<file path="src/rtl/vector_control_sequencer_pkg.sv">
// Purpose: shared types for the vector control sequencer slice.
//   instr_type_e - major instruction class carried in instruction_type
//   ctrl_t       - datapath control bundle produced by decode and held by the issue register
//   CTRL_NOP     - all-zero bundle, used for illegal encodings and the idle stage
//   state_e      - sequencer FSM states
// Ports: none (package).
package vector_control_sequencer_pkg;

  typedef enum logic [1:0] {
    TYPE_CONTROL  = 2'b00,
    TYPE_MEMORY   = 2'b01,
    TYPE_DATA     = 2'b10,
    TYPE_RESERVED = 2'b11
  } instr_type_e;

  typedef enum logic {
    IDLE  = 1'b0,
    ISSUE = 1'b1
  } state_e;

  typedef struct packed {
    logic       jump_i;
    logic       jump_ci;
    logic       jump_cd;
    logic       mem_to_reg;
    logic       mem_write;
    logic       imm_src;
    logic       vector_op;
    logic       alu_src1;
    logic       alu_src2;
    logic       reg_v_write;
    logic       reg_s_write;
    logic [1:0] alu_op;
    logic [1:0] alu_src3;
  } ctrl_t;

  localparam ctrl_t CTRL_NOP = '0;

endpackage

</file>
<file path="src/rtl/vector_control_sequencer_if.sv">
// Purpose: handshake and control-bundle bus between fetch, the sequencer and the
//   register-read/ALU stage.
// Ports (signals):
//   in_valid/in_ready, instruction_type, func, imm, vector, flush  - fetch side
//   out_valid/out_ready, datapath controls, beat_idx, last_beat, illegal - issue side
// Modports: slave = the sequencer, master = whoever drives fetch and consumes the bundle.
interface vector_control_sequencer_if #(
  parameter int BIDX_W = 1
);
  logic              in_valid;
  logic              in_ready;
  logic [1:0]        instruction_type;
  logic [1:0]        func;
  logic              imm;
  logic              vector;
  logic              flush;
  logic              out_valid;
  logic              out_ready;
  logic              jump_i;
  logic              jump_ci;
  logic              jump_cd;
  logic              mem_to_reg;
  logic              mem_write;
  logic              imm_src;
  logic              vector_op;
  logic              alu_src1;
  logic              alu_src2;
  logic              reg_v_write;
  logic              reg_s_write;
  logic [1:0]        alu_op;
  logic [1:0]        alu_src3;
  logic [BIDX_W-1:0] beat_idx;
  logic              last_beat;
  logic              illegal;

  modport slave (
    input  in_valid, instruction_type, func, imm, vector, flush, out_ready,
    output in_ready, out_valid,
    output jump_i, jump_ci, jump_cd, mem_to_reg, mem_write, imm_src, vector_op,
    output alu_src1, alu_src2, reg_v_write, reg_s_write, alu_op, alu_src3,
    output beat_idx, last_beat, illegal
  );

  modport master (
    output in_valid, instruction_type, func, imm, vector, flush, out_ready,
    input  in_ready, out_valid,
    input  jump_i, jump_ci, jump_cd, mem_to_reg, mem_write, imm_src, vector_op,
    input  alu_src1, alu_src2, reg_v_write, reg_s_write, alu_op, alu_src3,
    input  beat_idx, last_beat, illegal
  );
endinterface

</file>
<file path="src/rtl/vector_control_sequencer_decode.sv">
// Purpose: purely combinational instruction decode, fields -> {ctrl_t, illegal}.
// Ports:
//   instruction_type in 2  major class (00 control, 01 memory, 10 data, 11 reserved)
//   func             in 2  sub-function
//   imm              in 1  immediate form
//   vector           in 1  vector form
//   ctrl             out   decoded control bundle (CTRL_NOP when illegal)
//   illegal          out 1 encoding is undefined
module vector_ctrl_decode
  import vector_control_sequencer_pkg::*;
(
  input  logic [1:0] instruction_type,
  input  logic [1:0] func,
  input  logic       imm,
  input  logic       vector,
  output ctrl_t      ctrl,
  output logic       illegal
);

  always_comb begin
    ctrl    = CTRL_NOP;
    illegal = 1'b0;
    case (instr_type_e'(instruction_type))
      TYPE_CONTROL: begin
        if (!imm && func == 2'b00) begin
          ctrl.jump_ci  = 1'b1;
          ctrl.imm_src  = 1'b1;
          ctrl.alu_src3 = 2'b11;
          ctrl.alu_op   = 2'b01;
        end else if (!imm && func == 2'b01) begin
          ctrl.jump_cd  = 1'b1;
          ctrl.imm_src  = 1'b1;
          ctrl.alu_src3 = 2'b11;
          ctrl.alu_op   = 2'b01;
        end else if (imm && func == 2'b00) begin
          ctrl.jump_i   = 1'b1;
        end else begin
          illegal = 1'b1;
        end
      end
      TYPE_MEMORY: begin
        ctrl.imm_src  = 1'b1;
        ctrl.alu_src3 = 2'b10;
        if (vector) begin
          ctrl.vector_op = 1'b1;
          ctrl.alu_op    = 2'b10;
        end
        case (func)
          2'b00: begin
            ctrl.mem_write = 1'b1;
            ctrl.alu_src1  = vector;
          end
          2'b01: begin
            ctrl.mem_to_reg  = 1'b1;
            ctrl.reg_v_write = vector;
            ctrl.reg_s_write = !vector;
          end
          default: illegal = 1'b1;
        endcase
      end
      TYPE_DATA: begin
        ctrl.alu_op = func;
        if (imm) begin
          // Immediate data ops are always scalar; the vector bit is ignored.
          ctrl.alu_src3    = 2'b10;
          ctrl.imm_src     = 1'b1;
          ctrl.reg_s_write = 1'b1;
        end else begin
          ctrl.alu_src3 = 2'b01;
          if (vector && func != 2'b11) begin
            ctrl.alu_src2    = 1'b1;
            ctrl.reg_v_write = 1'b1;
            ctrl.vector_op   = 1'b1;
          end else if (!vector && func[1] == 1'b0) begin
            ctrl.reg_s_write = 1'b1;
          end else begin
            illegal = 1'b1;
          end
        end
      end
      default: illegal = 1'b1;
    endcase
    // Illegal encodings travel down the pipe as a pure NOP.
    if (illegal) begin
      ctrl = CTRL_NOP;
    end
  end

endmodule

</file>
<file path="src/rtl/vector_control_sequencer.sv">
// Purpose: registered decode stage with valid/ready handshake on both sides.
//   Vector ops are issued as VLEN/LANES back-to-back beats tagged with beat_idx.
// Ports:
//   clk  in 1  clock, rising edge
//   rst  in 1  synchronous active-high reset
//   bus  slave modport of vector_control_sequencer_if (fetch handshake, flush,
//        issue handshake, control bundle, beat_idx, last_beat, illegal)
// Parameters:
//   VLEN  elements per vector register
//   LANES ALU lanes; VLEN must be a multiple of LANES
module vector_control_sequencer
  import vector_control_sequencer_pkg::*;
#(
  parameter int VLEN  = 8,
  parameter int LANES = 4
) (
  input logic                          clk,
  input logic                          rst,
  vector_control_sequencer_if.slave    bus
);

  localparam int BEATS  = VLEN / LANES;
  localparam int BIDX_W = (BEATS > 1) ? $clog2(BEATS) : 1;
  localparam logic [BIDX_W-1:0] LAST_IDX = BIDX_W'(BEATS - 1);

  if (VLEN % LANES != 0) begin : g_bad_cfg
    $error("vector_control_sequencer: VLEN must be a multiple of LANES");
  end

  state_e            state_q, state_n;
  ctrl_t             ctrl_q, ctrl_n;
  logic              illegal_q, illegal_n;
  logic [BIDX_W-1:0] beat_q, beat_n;

  ctrl_t             dec_ctrl;
  logic              dec_illegal;
  logic              out_valid;
  logic              last_beat;
  logic              in_ready;
  logic              accept;

  vector_ctrl_decode u_decode (
    .instruction_type (bus.instruction_type),
    .func             (bus.func),
    .imm              (bus.imm),
    .vector           (bus.vector),
    .ctrl             (dec_ctrl),
    .illegal          (dec_illegal)
  );

  assign out_valid = (state_q == ISSUE);
  // Scalar ops are single-beat; last_beat is gated so the idle stage shows all zeros.
  assign last_beat = out_valid && (beat_q == LAST_IDX || !ctrl_q.vector_op);
  // Flush overrides everything, so nothing can be accepted in a flush cycle.
  assign in_ready  = (!out_valid || (bus.out_ready && last_beat)) && !bus.flush;
  assign accept    = bus.in_valid && in_ready;

  always_ff @(posedge clk) begin
    if (rst) begin
      state_q   <= IDLE;
      ctrl_q    <= CTRL_NOP;
      illegal_q <= 1'b0;
      beat_q    <= '0;
    end else begin
      state_q   <= state_n;
      ctrl_q    <= ctrl_n;
      illegal_q <= illegal_n;
      beat_q    <= beat_n;
    end
  end

  always_comb begin
    state_n   = state_q;
    ctrl_n    = ctrl_q;
    illegal_n = illegal_q;
    beat_n    = beat_q;
    if (bus.flush) begin
      state_n   = IDLE;
      ctrl_n    = CTRL_NOP;
      illegal_n = 1'b0;
      beat_n    = '0;
    end else if (accept) begin
      // Covers both the idle accept and the no-bubble accept on a final beat.
      state_n   = ISSUE;
      ctrl_n    = dec_ctrl;
      illegal_n = dec_illegal;
      beat_n    = '0;
    end else if (out_valid && bus.out_ready) begin
      if (last_beat) begin
        state_n   = IDLE;
        ctrl_n    = CTRL_NOP;
        illegal_n = 1'b0;
        beat_n    = '0;
      end else begin
        beat_n = beat_q + BIDX_W'(1);
      end
    end
  end

  assign bus.in_ready    = in_ready;
  assign bus.out_valid   = out_valid;
  assign bus.jump_i      = ctrl_q.jump_i;
  assign bus.jump_ci     = ctrl_q.jump_ci;
  assign bus.jump_cd     = ctrl_q.jump_cd;
  assign bus.mem_to_reg  = ctrl_q.mem_to_reg;
  assign bus.mem_write   = ctrl_q.mem_write;
  assign bus.imm_src     = ctrl_q.imm_src;
  assign bus.vector_op   = ctrl_q.vector_op;
  assign bus.alu_src1    = ctrl_q.alu_src1;
  assign bus.alu_src2    = ctrl_q.alu_src2;
  assign bus.reg_v_write = ctrl_q.reg_v_write;
  assign bus.reg_s_write = ctrl_q.reg_s_write;
  assign bus.alu_op      = ctrl_q.alu_op;
  assign bus.alu_src3    = ctrl_q.alu_src3;
  assign bus.beat_idx    = beat_q;
  assign bus.last_beat   = last_beat;
  assign bus.illegal     = illegal_q;

endmodule
</file>
<file path="src/flat_wrapper.sv">
// flat-port wrapper written by rule: the top's interface ports become plain ports
module vector_control_sequencer_flat import vector_control_sequencer_pkg::*;
#(
  parameter int VLEN  = 8,
  parameter int LANES = 4
)
  (clk, rst, bus_in_valid, bus_instruction_type, bus_func, bus_imm, bus_vector, bus_flush, bus_out_ready, bus_in_ready, bus_out_valid, bus_jump_i, bus_jump_ci, bus_jump_cd, bus_mem_to_reg, bus_mem_write, bus_imm_src, bus_vector_op, bus_alu_src1, bus_alu_src2, bus_reg_v_write, bus_reg_s_write, bus_alu_op, bus_alu_src3, bus_beat_idx, bus_last_beat, bus_illegal);
  vector_control_sequencer_if bus_i ();
  input logic clk;
  input logic rst;
  input wire logic [$bits(bus_i.in_valid)-1:0] bus_in_valid;
  input wire logic [$bits(bus_i.instruction_type)-1:0] bus_instruction_type;
  input wire logic [$bits(bus_i.func)-1:0] bus_func;
  input wire logic [$bits(bus_i.imm)-1:0] bus_imm;
  input wire logic [$bits(bus_i.vector)-1:0] bus_vector;
  input wire logic [$bits(bus_i.flush)-1:0] bus_flush;
  input wire logic [$bits(bus_i.out_ready)-1:0] bus_out_ready;
  output wire logic [$bits(bus_i.in_ready)-1:0] bus_in_ready;
  output wire logic [$bits(bus_i.out_valid)-1:0] bus_out_valid;
  output wire logic [$bits(bus_i.jump_i)-1:0] bus_jump_i;
  output wire logic [$bits(bus_i.jump_ci)-1:0] bus_jump_ci;
  output wire logic [$bits(bus_i.jump_cd)-1:0] bus_jump_cd;
  output wire logic [$bits(bus_i.mem_to_reg)-1:0] bus_mem_to_reg;
  output wire logic [$bits(bus_i.mem_write)-1:0] bus_mem_write;
  output wire logic [$bits(bus_i.imm_src)-1:0] bus_imm_src;
  output wire logic [$bits(bus_i.vector_op)-1:0] bus_vector_op;
  output wire logic [$bits(bus_i.alu_src1)-1:0] bus_alu_src1;
  output wire logic [$bits(bus_i.alu_src2)-1:0] bus_alu_src2;
  output wire logic [$bits(bus_i.reg_v_write)-1:0] bus_reg_v_write;
  output wire logic [$bits(bus_i.reg_s_write)-1:0] bus_reg_s_write;
  output wire logic [$bits(bus_i.alu_op)-1:0] bus_alu_op;
  output wire logic [$bits(bus_i.alu_src3)-1:0] bus_alu_src3;
  output wire logic [$bits(bus_i.beat_idx)-1:0] bus_beat_idx;
  output wire logic [$bits(bus_i.last_beat)-1:0] bus_last_beat;
  output wire logic [$bits(bus_i.illegal)-1:0] bus_illegal;
  assign bus_i.in_valid = bus_in_valid;
  assign bus_i.instruction_type = bus_instruction_type;
  assign bus_i.func = bus_func;
  assign bus_i.imm = bus_imm;
  assign bus_i.vector = bus_vector;
  assign bus_i.flush = bus_flush;
  assign bus_i.out_ready = bus_out_ready;
  assign bus_in_ready = bus_i.in_ready;
  assign bus_out_valid = bus_i.out_valid;
  assign bus_jump_i = bus_i.jump_i;
  assign bus_jump_ci = bus_i.jump_ci;
  assign bus_jump_cd = bus_i.jump_cd;
  assign bus_mem_to_reg = bus_i.mem_to_reg;
  assign bus_mem_write = bus_i.mem_write;
  assign bus_imm_src = bus_i.imm_src;
  assign bus_vector_op = bus_i.vector_op;
  assign bus_alu_src1 = bus_i.alu_src1;
  assign bus_alu_src2 = bus_i.alu_src2;
  assign bus_reg_v_write = bus_i.reg_v_write;
  assign bus_reg_s_write = bus_i.reg_s_write;
  assign bus_alu_op = bus_i.alu_op;
  assign bus_alu_src3 = bus_i.alu_src3;
  assign bus_beat_idx = bus_i.beat_idx;
  assign bus_last_beat = bus_i.last_beat;
  assign bus_illegal = bus_i.illegal;
  vector_control_sequencer #(.VLEN(VLEN), .LANES(LANES)) u_core (.clk(clk), .rst(rst), .bus(bus_i));
endmodule
</file>
<file path="config.mk">
export PLATFORM = ihp-sg13g2
export DESIGN_NAME = vector_control_sequencer_flat
export DESIGN_NICKNAME = d
export VERILOG_FILES = /design/src/rtl/vector_control_sequencer_pkg.sv /design/src/rtl/vector_control_sequencer_if.sv /design/src/rtl/vector_control_sequencer_decode.sv /design/src/rtl/vector_control_sequencer.sv /design/src/flat_wrapper.sv
export SDC_FILE = /design/constraint.sdc
export NUM_CORES = 1
export LEC_CHECK = 0
export BUFFER_PORTS_ARGS = -buffer_cell sg13g2_buf_2
export CAP_MARGIN = 20
export CELL_PAD_IN_SITES_DETAIL_PLACEMENT = 2
export CELL_PAD_IN_SITES_GLOBAL_PLACEMENT = 2
export CORE_UTILIZATION = 32
export DETAILED_ROUTE_END_ITERATION = 16
export PLACE_DENSITY = 0.86
export SYNTH_ARGS = -nofsm -noshare
export SYNTH_HDL_FRONTEND = slang
export SYNTH_SLANG_ARGS = --single-unit
</file>
<file path="constraint.sdc">
create_clock -name clk -period 1.2 [get_ports clk]
set_input_delay 0 -clock clk [delete_from_list [all_inputs] [get_ports clk]]
set_output_delay 0 -clock clk [all_outputs]
set_load 0.03 [all_outputs]
</file>
* Word-level counts from Yosys, hierarchy flattened
Cells that the tools add are included. W data, S select, Z words.
Cells by class: add/subtract/negate cells 1, equality and inequality tests 4, muxes and demuxes 49, bitwise gates (word level) 1, reduce and logical (&&, ||, !) cells 25
Operators with widths (number):
- $mux W15 | 4
- $mux W1 | 31
- $mux W2 | 6
- $pmux W4 S3 | 1
- $logic_and A1 B1 Y1 | 10
- $mux W3 | 3
- $pmux W1 S3 | 2
- $logic_not A1 Y1 | 5
- $eq A2 B1 Y1 const B | 2
- $logic_not A2 Y1 | 2
- $pmux W2 S2 | 1
- $reduce_bool A2 Y1 | 2
- $reduce_or A2 Y1 | 2
- $reduce_or A3 Y1 | 1
- $eq A2 B2 Y1 const B | 1
- $logic_or A1 B1 Y1 | 2
- $ne A2 B2 Y1 const B | 1
- $pmux W1 S2 | 1
- $reduce_and A2 Y1 | 1
- $add A1 B1 Y1 const B | 1
- $not A1 Y1 | 1
Word-level totals: register bits 18, input port bits 11, output and inout bits 20, logic and storage cells 96

* Depth between registers and ports, before layout
Gate-level depths: netlist (run 1).
depth in word-level cells 9, gate-level depth with buffers 6

* Modules after synthesis
Synthesis (run 1) repeated with hierarchy kept, for this count alone.
Second synthesis, totals: cell total of the unflattened synthesis 137, area total of the unflattened synthesis 2255.2 um^2
By module, submodules not included:
- vector_control_sequencer | times used 1, cells each 86, area an instance 1712.8 um^2
- vector_ctrl_decode | times used 1, cells each 51, area an instance 542.4 um^2

* Worst setup path after synthesis (run 1)
No wires, ideal clock.
kind register to register, from reg u_core.beat_q (netlist: u_core.bus.beat_idx), to reg u_core.ctrl_q (netlist bit u_core.bus.jump_cd), library setup time 0.129 ns, arrival 0.879 ns, setup slack 0.191 ns, stages on the path, launching flop included 6, path buffers 1, period minus slack after synthesis 1.009 ns, cells stage by stage dfrbpq_1 -> nand3b_1 -> and3_2 -> buf_2 -> nand3_1 -> o21ai_1
Between the ends: cells in the longest elaborated chain, start to end 8, elaborated cells between the ends (all ways) 10
RTL lines:
- from (decl) | RTL line vector_control_sequencer.sv:33 | logic [BIDX_W-1:0] beat_q, beat_n;
- from (signal assigned) | RTL line vector_control_sequencer.sv:68 | beat_q <= beat_n;
- $logic_or A1 B1 Y1 (*) | RTL line vector_control_sequencer.sv:53 | assign last_beat = out_valid && (beat_q == LAST_IDX || !ctrl_q.vector_op);
- $logic_and A1 B1 Y1 (*) | RTL line vector_control_sequencer.sv:53
- $logic_and A1 B1 Y1 | RTL line vector_control_sequencer.sv:55 | assign in_ready = (!out_valid || (bus.out_ready && last_beat)) && !bus.flush;
- $logic_or A1 B1 Y1 | RTL line vector_control_sequencer.sv:55
- $logic_and A1 B1 Y1 | RTL line vector_control_sequencer.sv:55
- $logic_and A1 B1 Y1 | RTL line vector_control_sequencer.sv:56 | assign accept = bus.in_valid && in_ready;
- $reduce_bool A2 Y1 (no source line)
- $reduce_and A2 Y1 (no source line)
- to (signal assigned) | RTL line vector_control_sequencer.sv:66 | ctrl_q <= ctrl_n;
- to (decl) | RTL line vector_control_sequencer.sv:31 | ctrl_t ctrl_q, ctrl_n;
Every way passes the cells marked *; elsewhere a longest branch is shown, timed or not. A chain may end at the register's enable or synchronous reset.

* Worst setup path after layout (run 1)
from in bus_in_valid, to reg u_core.ctrl_q (netlist bit u_core.bus.reg_v_write)
Between the ends: cells in the longest elaborated chain, start to end 3, elaborated cells between the ends (all ways) 5
RTL lines:
- from (decl) | RTL line flat_wrapper.sv:11 | input wire logic [$bits(bus_i.in_valid)-1:0] bus_in_valid;
- $logic_and A1 B1 Y1 (*) | RTL line vector_control_sequencer.sv:56
- $reduce_bool A2 Y1 (no source line)
- $reduce_and A2 Y1 (no source line)
Marked as above.

==> flow_metrics.tcl, run 1 <==
set metrics [dict create \
    status "complete, no violations" \
    hold_path_class "in2reg" \
    grt_antenna_before_repair 0 \
    pin_count 31 \
    htree_levels 2 \
    synth_cells 116 \
    finalSetupViolations 0 \
    wire_per_inst_um 25.0 \
    start_util_pct 33.0 \
    slew-limit-headroom_pct 86.7 \
    grt_max_degree 9 \
    metal3_length_um 1610 \
    drive_gt1_share_pct 22.6 \
    cp.buffers_inverters 3 \
    crit_path_cell_trace "dlygate4sd3_1 > buf_2 > nor2b_2 > and3_2 > buf_2 > nand4_1 > a221oi_1" \
    fin_nets 178 \
    critPathRequiredTime_ps 1240 \
    place.gp.congestion 0.476 \
    grt_pass1_wl_um 6830 \
    drcViolationCount 0 \
    rsz0062_at_grt "false" \
    first_pass_iters 4 \
    dieWidth_um 109 \
    drv_fanout 0 \
    min_period_ps 1130 \
    clkLatencyLatePin_ps 190 \
    hold_viol 0 \
    power_density_nw_per_um2 550 \
    cts_tree "done" \
    path_class "in2reg" \
    post-route-period-util_pct 94.3 \
    dr.first_iter.drc_count 65 \
    register_area_um2 833 \
    grt_overflow_total 0 \
    wl_metal2_um 2560 \
    cp_top_family "buffers and inverters" \
    ant_nets 0 \
    place_area_um2 2070 \
    clockBufferDepth 2 \
    dp_hpwl_um 3330 \
    p_leak_nw 196 \
    ff2ff_setup_slack_ps 100 \
    grt_usage_pct 5.22 \
    cp_common_cell "buf_2" \
    yosys_warnings 1 \
    antenna_cells 0 \
    grt_pass1_vias 1068 \
    design_area_um2 2180 \
    crit_path_start_kind "input port" \
    wl_metal4_um 39 \
    fp.dieArea_um2 11800 \
    whs_ps 49.3 \
    finalCoreUtilization_pct 41.3 \
    pre_cts_slack_ps 123 \
    irDropWorstVdd_v 0.00480 \
    fp.dieH_um 109 \
    io_buffers 30 \
    crit_fanout 7 \
    max-cap-violations 0 \
    via_count 932 \
    clkSinkCount 17 \
    cts-root-buf "buf_4" \
    fmax_ghz 0.884 \
    syn_avg_cell_area_um2 15.0 \
    postCtsSetupBuffers 0 \
    wl_um 4210 \
    numCtsBuffers 5 \
    synth-main-ff-cell "dfrbpq_1" \
    cp-end-kind "flop" \
    viasPerCell 5.55 \
    coreArea_um2 5270 \
    syn_area_um2 1740 \
    area_delta_synth_final_pct 25.2 \
    tightest_slew_ps 333 \
    ys_seq_area_share_pct 47.9 \
    largest_register_ffs 2 \
    setup_ws_ps 68.9 \
    skew_ps 3.97 \
    cp_slowest_cell "dlygate4sd3_1" \
    ys_seq_elements 17 \
    nWellTaps 0 \
    cp.arrival_ps 1170 \
    clk_pin_slew_ps 40 \
    multi_input_area_um2 777 \
    drv_slew 0 \
    slowest_delay_ps 360 \
    rows 19 \
    fin_tns_setup_ps 0 \
    final.fill_count 376 \
    yosysUniqueCellTypes 24 \
]
[kinds of logic after synthesis]
group,count (synthesis),synth area share [%]
AND/OR/NAND/NOR,55,27.3
AO/OA/AOI/OAI,28,16.3
buffers and inverters,14,7.09
other,1,0.417
flip-flops,17,47.9
multiplexers,1,1.04
[worst paths after layout]
path / from / cells past startpoint / end
setup / recovery: bus_in_valid / 7 / u_core.bus.reg_v_write
hold / removal: rst / 4 / u_core.bus.alu_src2
setup reg to reg: u_core.bus.vector_op / 4 / u_core.bus.vector_op
hold reg to reg: u_core.bus.mem_write / 2 / u_core.bus.mem_write
[cells in the final DEF, fill, tap and decap left out, drive strengths merged]
| master | netlist | layout |
|---|---|---|
| o21ai | 12 | 12 |
| inv | 7 | 10 |
| nand4 | 3 | 3 |
| dfrbpq | 17 | 17 |
| nand3 | 6 | 6 |
| or2 | 2 | 2 |
| and3 | 1 | 1 |
| buf | 7 | 39 |
| nor2b | 6 | 6 |
| a22oi | 4 | 4 |
| and2 | 4 | 4 |
| a221oi | 4 | 4 |
| nor4 | 1 | 1 |
| nand2b | 7 | 7 |
| nand2 | 14 | 14 |
| nor2 | 9 | 9 |
| dlygate4sd3 | 0 | 1 |
| tiehi | 1 | 17 |
| nor3 | 1 | 1 |
| nand3b | 1 | 1 |
| mux2 | 1 | 1 |
| a21oi | 8 | 8 |
[worst min-delay path, cell delays in order]
cell and delay [ps]:
buf_2 60, nor2_1 60, o21ai_1 50, nor2_1 40
[final cells by class]
type / instances / area share (%)
flip-flops and latches: 17 / 38.2
multi-input cells: 84 / 35.6
repair buffers: 35 / 14.7
tie cells: 17 / 5.66
clock buffers: 5 / 3.33
inverters: 7 / 1.75
clock inverters: 3 / 0.749
[where the power goes]
group	internal (mW)	switching, mW
Combinational	0.0430	0.0748
Clock	0.161	0.142
Sequential	0.774	0.00403
[synth_stat cells (5+ instances only)]
library cell,n,area share (%)
nor2_1,9,3.8
nor2b_1,5,2.6
nand2_1,14,5.8
a21oi_1,8,4.2
dfrbpq_1,17,48
nand2b_1,7,3.6
nand3_1,6,3.1
o21ai_1,12,6.3
inv_1,7,2.2
[stage by stage]
stage / power (mW) / std cells
after global routing: 1.25 / 168
after floorplan: 0.864 / 132
after CTS: 1.21 / 168
after detailed placement: 0.901 / 159
final: 1.20 / 168
after global placement: 0.896 / 159
[routing by layer]
metal   up-vias  GRT usage [%]  part of all wire, %
Metal3        7           7.28                   38
Metal4        0              0                 0.93
Metal5        -              0                    0
Metal1      494              -                    -
Metal2      431           14.6                   61
[repair_timing]
| action | 4_1_cts | 5_1_grt |
|---|---|---|
| endpoints found under the setup margin | 0 | 1 |
| hold buffers | 1 | 0 |
| endpoints found under the hold margin | 1 | 0 |
| resized for setup | 0 | 1 |
Note: power is estimated with default switching activity, not from simulation.
==> run 2: changes to the inputs <==
RECOVER_POWER = 100   (was default)
==> run 2 against run 1 <==
Total power is 0.23% lower. Hold slack better by 2.3 ps. Clock power hardly changed. Wire length is 0.57% lower. First-iteration DRC count is 11% higher. Register-to-register slack hardly changed. Non-clock buffer count stayed put. Critical endpoint unchanged. Worst setup slack worse by 12 ps. Global-route usage stayed put. Via count is 0.75% higher. Sequential cell count stayed put. Final area is 1.7% lower.
==> flow_metrics.tcl, run 2 (synthesis gave the netlist of run 1 again) <==
set metrics [dict create \
    status "complete, no violations" \
    area_delta_synth_final_pct 23.1 \
    crit_path_start_kind "input port" \
    path_class "in2reg" \
    max-cap-violations 0 \
    register_area_um2 833 \
    slowest_delay_ps 360 \
    clockPowerShare_pct 25.3 \
    fp.dieH_um 109 \
    grt_antenna_before_repair 0 \
    p_total_mw 1.20 \
    pin_count 31 \
    slew-limit-headroom_pct 86.4 \
    io_buffers 30 \
    antenna_cells 0 \
    rr_endpoint "u_core.bus.vector_op" \
    cp_common_cell "buf_2" \
    finalSetupViolations 0 \
    ff2ff_setup_slack_ps 100 \
    crit_path_cell_trace "dlygate4sd3_1 > buf_2 > nor2b_2 > and3_2 > buf_2 > nand4_1 > a221oi_1" \
    hold_path_class "in2reg" \
    wl_metal4_um 112 \
    dieWidth_um 109 \
    nWellTaps 0 \
    grt_pass1_wl_um 6830 \
    final_cells 168 \
    clkSinkCount 17 \
    wl_metal2_um 2460 \
    reg2regPathDepth 4 \
    final_common_cell "buf_1" \
    clk_pin_slew_ps 40 \
    grt_max_degree 9 \
    rows 19 \
    first_pass_iters 4 \
    viasPerCell 5.59 \
    ant_nets 0 \
    tightest_slew_ps 341 \
    fin_nets 178 \
    power_density_nw_per_um2 558 \
    grt_overflow_total 0 \
    p_int_uw 975 \
    clockBufferDepth 2 \
    grt_pass1_vias 1068 \
    fp.dieArea_um2 11800 \
    whs_ps 51.5 \
    switching_share_pct 18.5 \
    hold_depth 4 \
    p_seq_share_pct 65.0 \
    cp_top_family "buffers and inverters" \
    place_area_um2 2070 \
    drive_gt1_share_pct 10.7 \
    design_area_um2 2140 \
    dr.first_iter.drc_count 72 \
    grt_usage_pct 5.22 \
    clkLatencyLatePin_ps 180 \
    min_period_ps 1140 \
    drv_slew 0 \
    metal3_length_um 1610 \
    multi_input_area_um2 777 \
    cp.buffers_inverters 3 \
    p_sw_uw 221 \
    dp_hpwl_um 3330 \
    cp_slowest_cell "dlygate4sd3_1" \
    layout_common_cells "23 x buf_1, 17 x dfrbpq_1, 17 x tiehi" \
    p_leak_nw 196 \
    largest_register_ffs 2 \
    post-route-period-util_pct 95.3 \
    fin_tns_setup_ps 0 \
    cts-root-buf "buf_4" \
    rsz0062_at_grt "false" \
    numCtsBuffers 5 \
    hold_viol 0 \
    drv_fanout 0 \
    irDropWorstVdd_v 0.00303 \
    cp.arrival_ps 1180 \
    crit_fanout 7 \
    rr_startpoint "u_core.bus.vector_op" \
    skew_ps 4.69 \
    start_util_pct 33.0 \
    final.fill_count 384 \
    wire_per_inst_um 24.9 \
    htree_levels 2 \
    coreArea_um2 5270 \
    cp-end-kind "flop" \
    postCtsSetupBuffers 0 \
    cts_tree "done" \
    dp_cells 159 \
    fmax_ghz 0.875 \
    critPathRequiredTime_ps 1240 \
    min-delay-start "rst" \
    drcViolationCount 0 \
    min_to "u_core.bus.alu_src2" \
    via_count 939 \
    wl_um 4180 \
    p_comb_share_pct 9.7 \
    place.gp.congestion 0.476 \
]
[run 2: repair_timing]
action | in CTS | in global routing
hold buffers | 1 | 0
setup endpoints to repair | 0 | 1
gates resized for setup | 0 | 1
endpoints found under the hold margin | 1 | 0
[run 2: per-layer routing]
metal	vias to the layer above	global-route usage [%]	part of all wire, %
Metal1	494	-	-
Metal3	19	7.28	38
Metal2	426	14.6	59
Metal5	-	0	0
Metal4	0	0	2.7
[run 2: worst max path at each step]
stage                              to  cells past startpoint                  from  slack [ps]
2_1_floorplan      u_core.bus.jump_cd                      5   u_core.bus.beat_idx         190
3_3_place_gp   u_core.bus.reg_v_write                      5  u_core.bus.out_valid         190
3_5_place_dp   u_core.bus.reg_v_write                      4  u_core.bus.vector_op         120
4_1_cts        u_core.bus.reg_v_write                      7          bus_in_valid          40
5_1_grt        u_core.bus.reg_v_write                      7          bus_in_valid           7
6_report       u_core.bus.reg_v_write                      7          bus_in_valid          60
[run 2: final cells by class]
cell class | instances | share of cell area [%]
Tie cell | 17 | 5.76
Clock buffer | 5 | 3.39
Clock inverter | 3 | 0.762
Inverter | 7 | 1.78
Sequential cell | 17 | 38.9
Multi-Input combinational cell | 84 | 36.2
Timing Repair Buffer | 35 | 13.2
[run 2: worst reg2reg max path: stages, from the launching register on]
cell	delay [ps]
dfrbpq_1	220
nand2b_1	130
a22oi_1	310
a21oi_1	140
a221oi_1	160
[run 2: power groups by stage]
stage	registers [mW]	clock network, mW	logic [mW]
2_1_floorplan	0.793	0	0.0712
3_3_place_gp	0.787	0	0.110
3_5_place_dp	0.787	0	0.114
4_1_cts	0.778	0.314	0.117
5_1_grt	0.778	0.340	0.129
6_report	0.778	0.302	0.116
[run 2: per-stage QoR]
step	utilization, %	setup WS (ps)
2_1_floorplan	-	191
3_3_place_gp	39.3	187
3_5_place_dp	39.3	123
4_1_cts	41.3	38.5
5_1_grt	40.6	7.44
6_report	40.6	56.9
==> run 3: changes to the inputs <==
CELL_PAD_IN_SITES_DETAIL_PLACEMENT = 0   (was 2)
CELL_PAD_IN_SITES_GLOBAL_PLACEMENT = 1   (was 2)
CORE_UTILIZATION = 36   (was 32)
PLACE_DENSITY = 0.8   (was 0.86)
==> run 3 against run 2 <==
Critical path type is now reg2reg. Clock power fell by 25%. Die area is 7.6% lower. Final area fell by 1.4%.
==> flow_metrics.tcl, run 3 (synthesis gave the netlist of run 1 again) <==
set metrics [dict create \
    fp.dieH_um 105 \
    finalSetupViolations 0 \
    crit_fanout 8 \
    slew-limit-headroom_pct 86.9 \
    final_common_cell "buf_1" \
    clockPowerShare_pct 20.4 \
    holdBufCountCts 1 \
    drv_fanout 0 \
    via_count 910 \
    power_density_nw_per_um2 526 \
    clockBufferDepth 2 \
    design_area_um2 2110 \
    wl_um 3500 \
    finalCoreUtilization_pct 44.9 \
    grt_overflow_total 0 \
    cp_top_family "compound AO/OA/AOI/OAI gates" \
    first_pass_iters 4 \
    hold_viol 0 \
    grt_antenna_before_repair 0 \
    fin_tns_setup_ps 0 \
    p_sw_uw 211 \
    min_period_ps 1080 \
    status "complete, no violations" \
    fp.dieArea_um2 10900 \
    clkLatencyLatePin_ps 190 \
    drive_gt1_share_pct 9.52 \
    clk_pin_slew_ps 60 \
    numCtsBuffers 5 \
    dr.first_iter.drc_count 21 \
    grt_pass1_wl_um 5790 \
    crit_path_cell_trace "and2_1 > a22oi_1 > a21oi_1 > a221oi_1" \
    rsz0062_at_grt "false" \
    irDropWorstVdd_v 0.00183 \
    cts_resized 0 \
    p_seq_share_pct 69.6 \
    whs_ps 36.2 \
    pin_count 31 \
    place.gp.congestion 0.471 \
    rows 18 \
    cts_tree "done" \
    p_comb_share_pct 10.0 \
    crit_path_start_kind "flop" \
    antenna_cells 0 \
    cp_slowest_cell "a22oi_1" \
    fmax_ghz 0.924 \
    fin_nets 178 \
    path_class "reg2reg" \
    cp-end-kind "flop" \
    grt_usage_pct 4.87 \
    drcViolationCount 0 \
    cp.buffers_inverters 0 \
    dp_hpwl_um 2860 \
    grt_pass1_vias 941 \
    area_delta_synth_final_pct 21.5 \
    switching_share_pct 19.0 \
    postCtsSetupBuffers 0 \
    p_leak_nw 164 \
    cp.arrival_ps 1130 \
    post-route-period-util_pct 90.1 \
    io_buffers 30 \
    hold_path_class "in2reg" \
    final_cells 168 \
    layout_common_cells "24 x buf_1, 17 x dfrbpq_1, 17 x tiehi" \
    nWellTaps 0 \
    ant_nets 0 \
    viasPerCell 5.42 \
    drv_slew 0 \
    critPathRequiredTime_ps 1250 \
    coreArea_um2 4700 \
    cts-root-buf "buf_2" \
    htree_levels 2 \
    skew_ps 8.48 \
    largest_register_ffs 2 \
    start_util_pct 37.0 \
    max-cap-violations 0 \
    tightest_slew_ps 327 \
    wire_per_inst_um 20.8 \
    dieWidth_um 105 \
    grt_max_degree 9 \
    dp_cells 159 \
    ff2ff_setup_slack_ps 120 \
    clkSinkCount 17 \
    slowest_delay_ps 280 \
    place_area_um2 2070 \
    p_int_uw 900 \
]
run 3: final cells by class:
cell class | count | area [µm²]
Inverter | 7 | 38.1
Fill cell | 312 | 2590
Clock buffer | 5 | 45.4
Tie cell | 17 | 123
Multi-Input combinational cell | 84 | 777
Sequential cell | 17 | 833
Timing Repair Buffer | 35 | 281
Clock inverter | 3 | 16.3
run 3: power by group through the flow:
stage          clock [mW]  combinational [mW]  sequential (mW)
2_1_floorplan           0              0.0712            0.793
3_3_place_gp            0               0.109            0.786
3_5_place_dp            0               0.111            0.787
4_1_cts             0.232               0.114            0.773
5_1_grt             0.258               0.124            0.772
6_report            0.227               0.111            0.774
run 3: path summary, 6_finish.rpt:
kind         cells after the start              endpoint                  from
max                              4  u_core.bus.vector_op  u_core.bus.out_valid
min                              4   u_core.bus.alu_src2                   rst
max reg2reg                      4  u_core.bus.vector_op  u_core.bus.out_valid
min reg2reg                      2    u_core.bus.jump_cd    u_core.bus.jump_cd
run 3: routing by layer:
metal / global-route usage, % / up-vias / routed length [µm]
Metal5: 0 / - / 0
Metal2: 12.8 / 405 / 1970
Metal3: 7.41 / 10 / 1490
Metal1: - / 495 / -
Metal4: 0 / 0 / 47
run 3: metrics by stage:
step / setup slack, ps / power (mW)
floorplan: 191 / 0.864
global placement: 217 / 0.896
detailed placement: 124 / 0.899
CTS: 121 / 1.12
global route: 18.7 / 1.15
finish: 118 / 1.11
run 3: worst register-to-register path, stage delays in order, from the launching register on:
cell      delay [ps]
dfrbpq_1         250
and2_1           130
a22oi_1          280
a21oi_1          130
a221oi_1         150
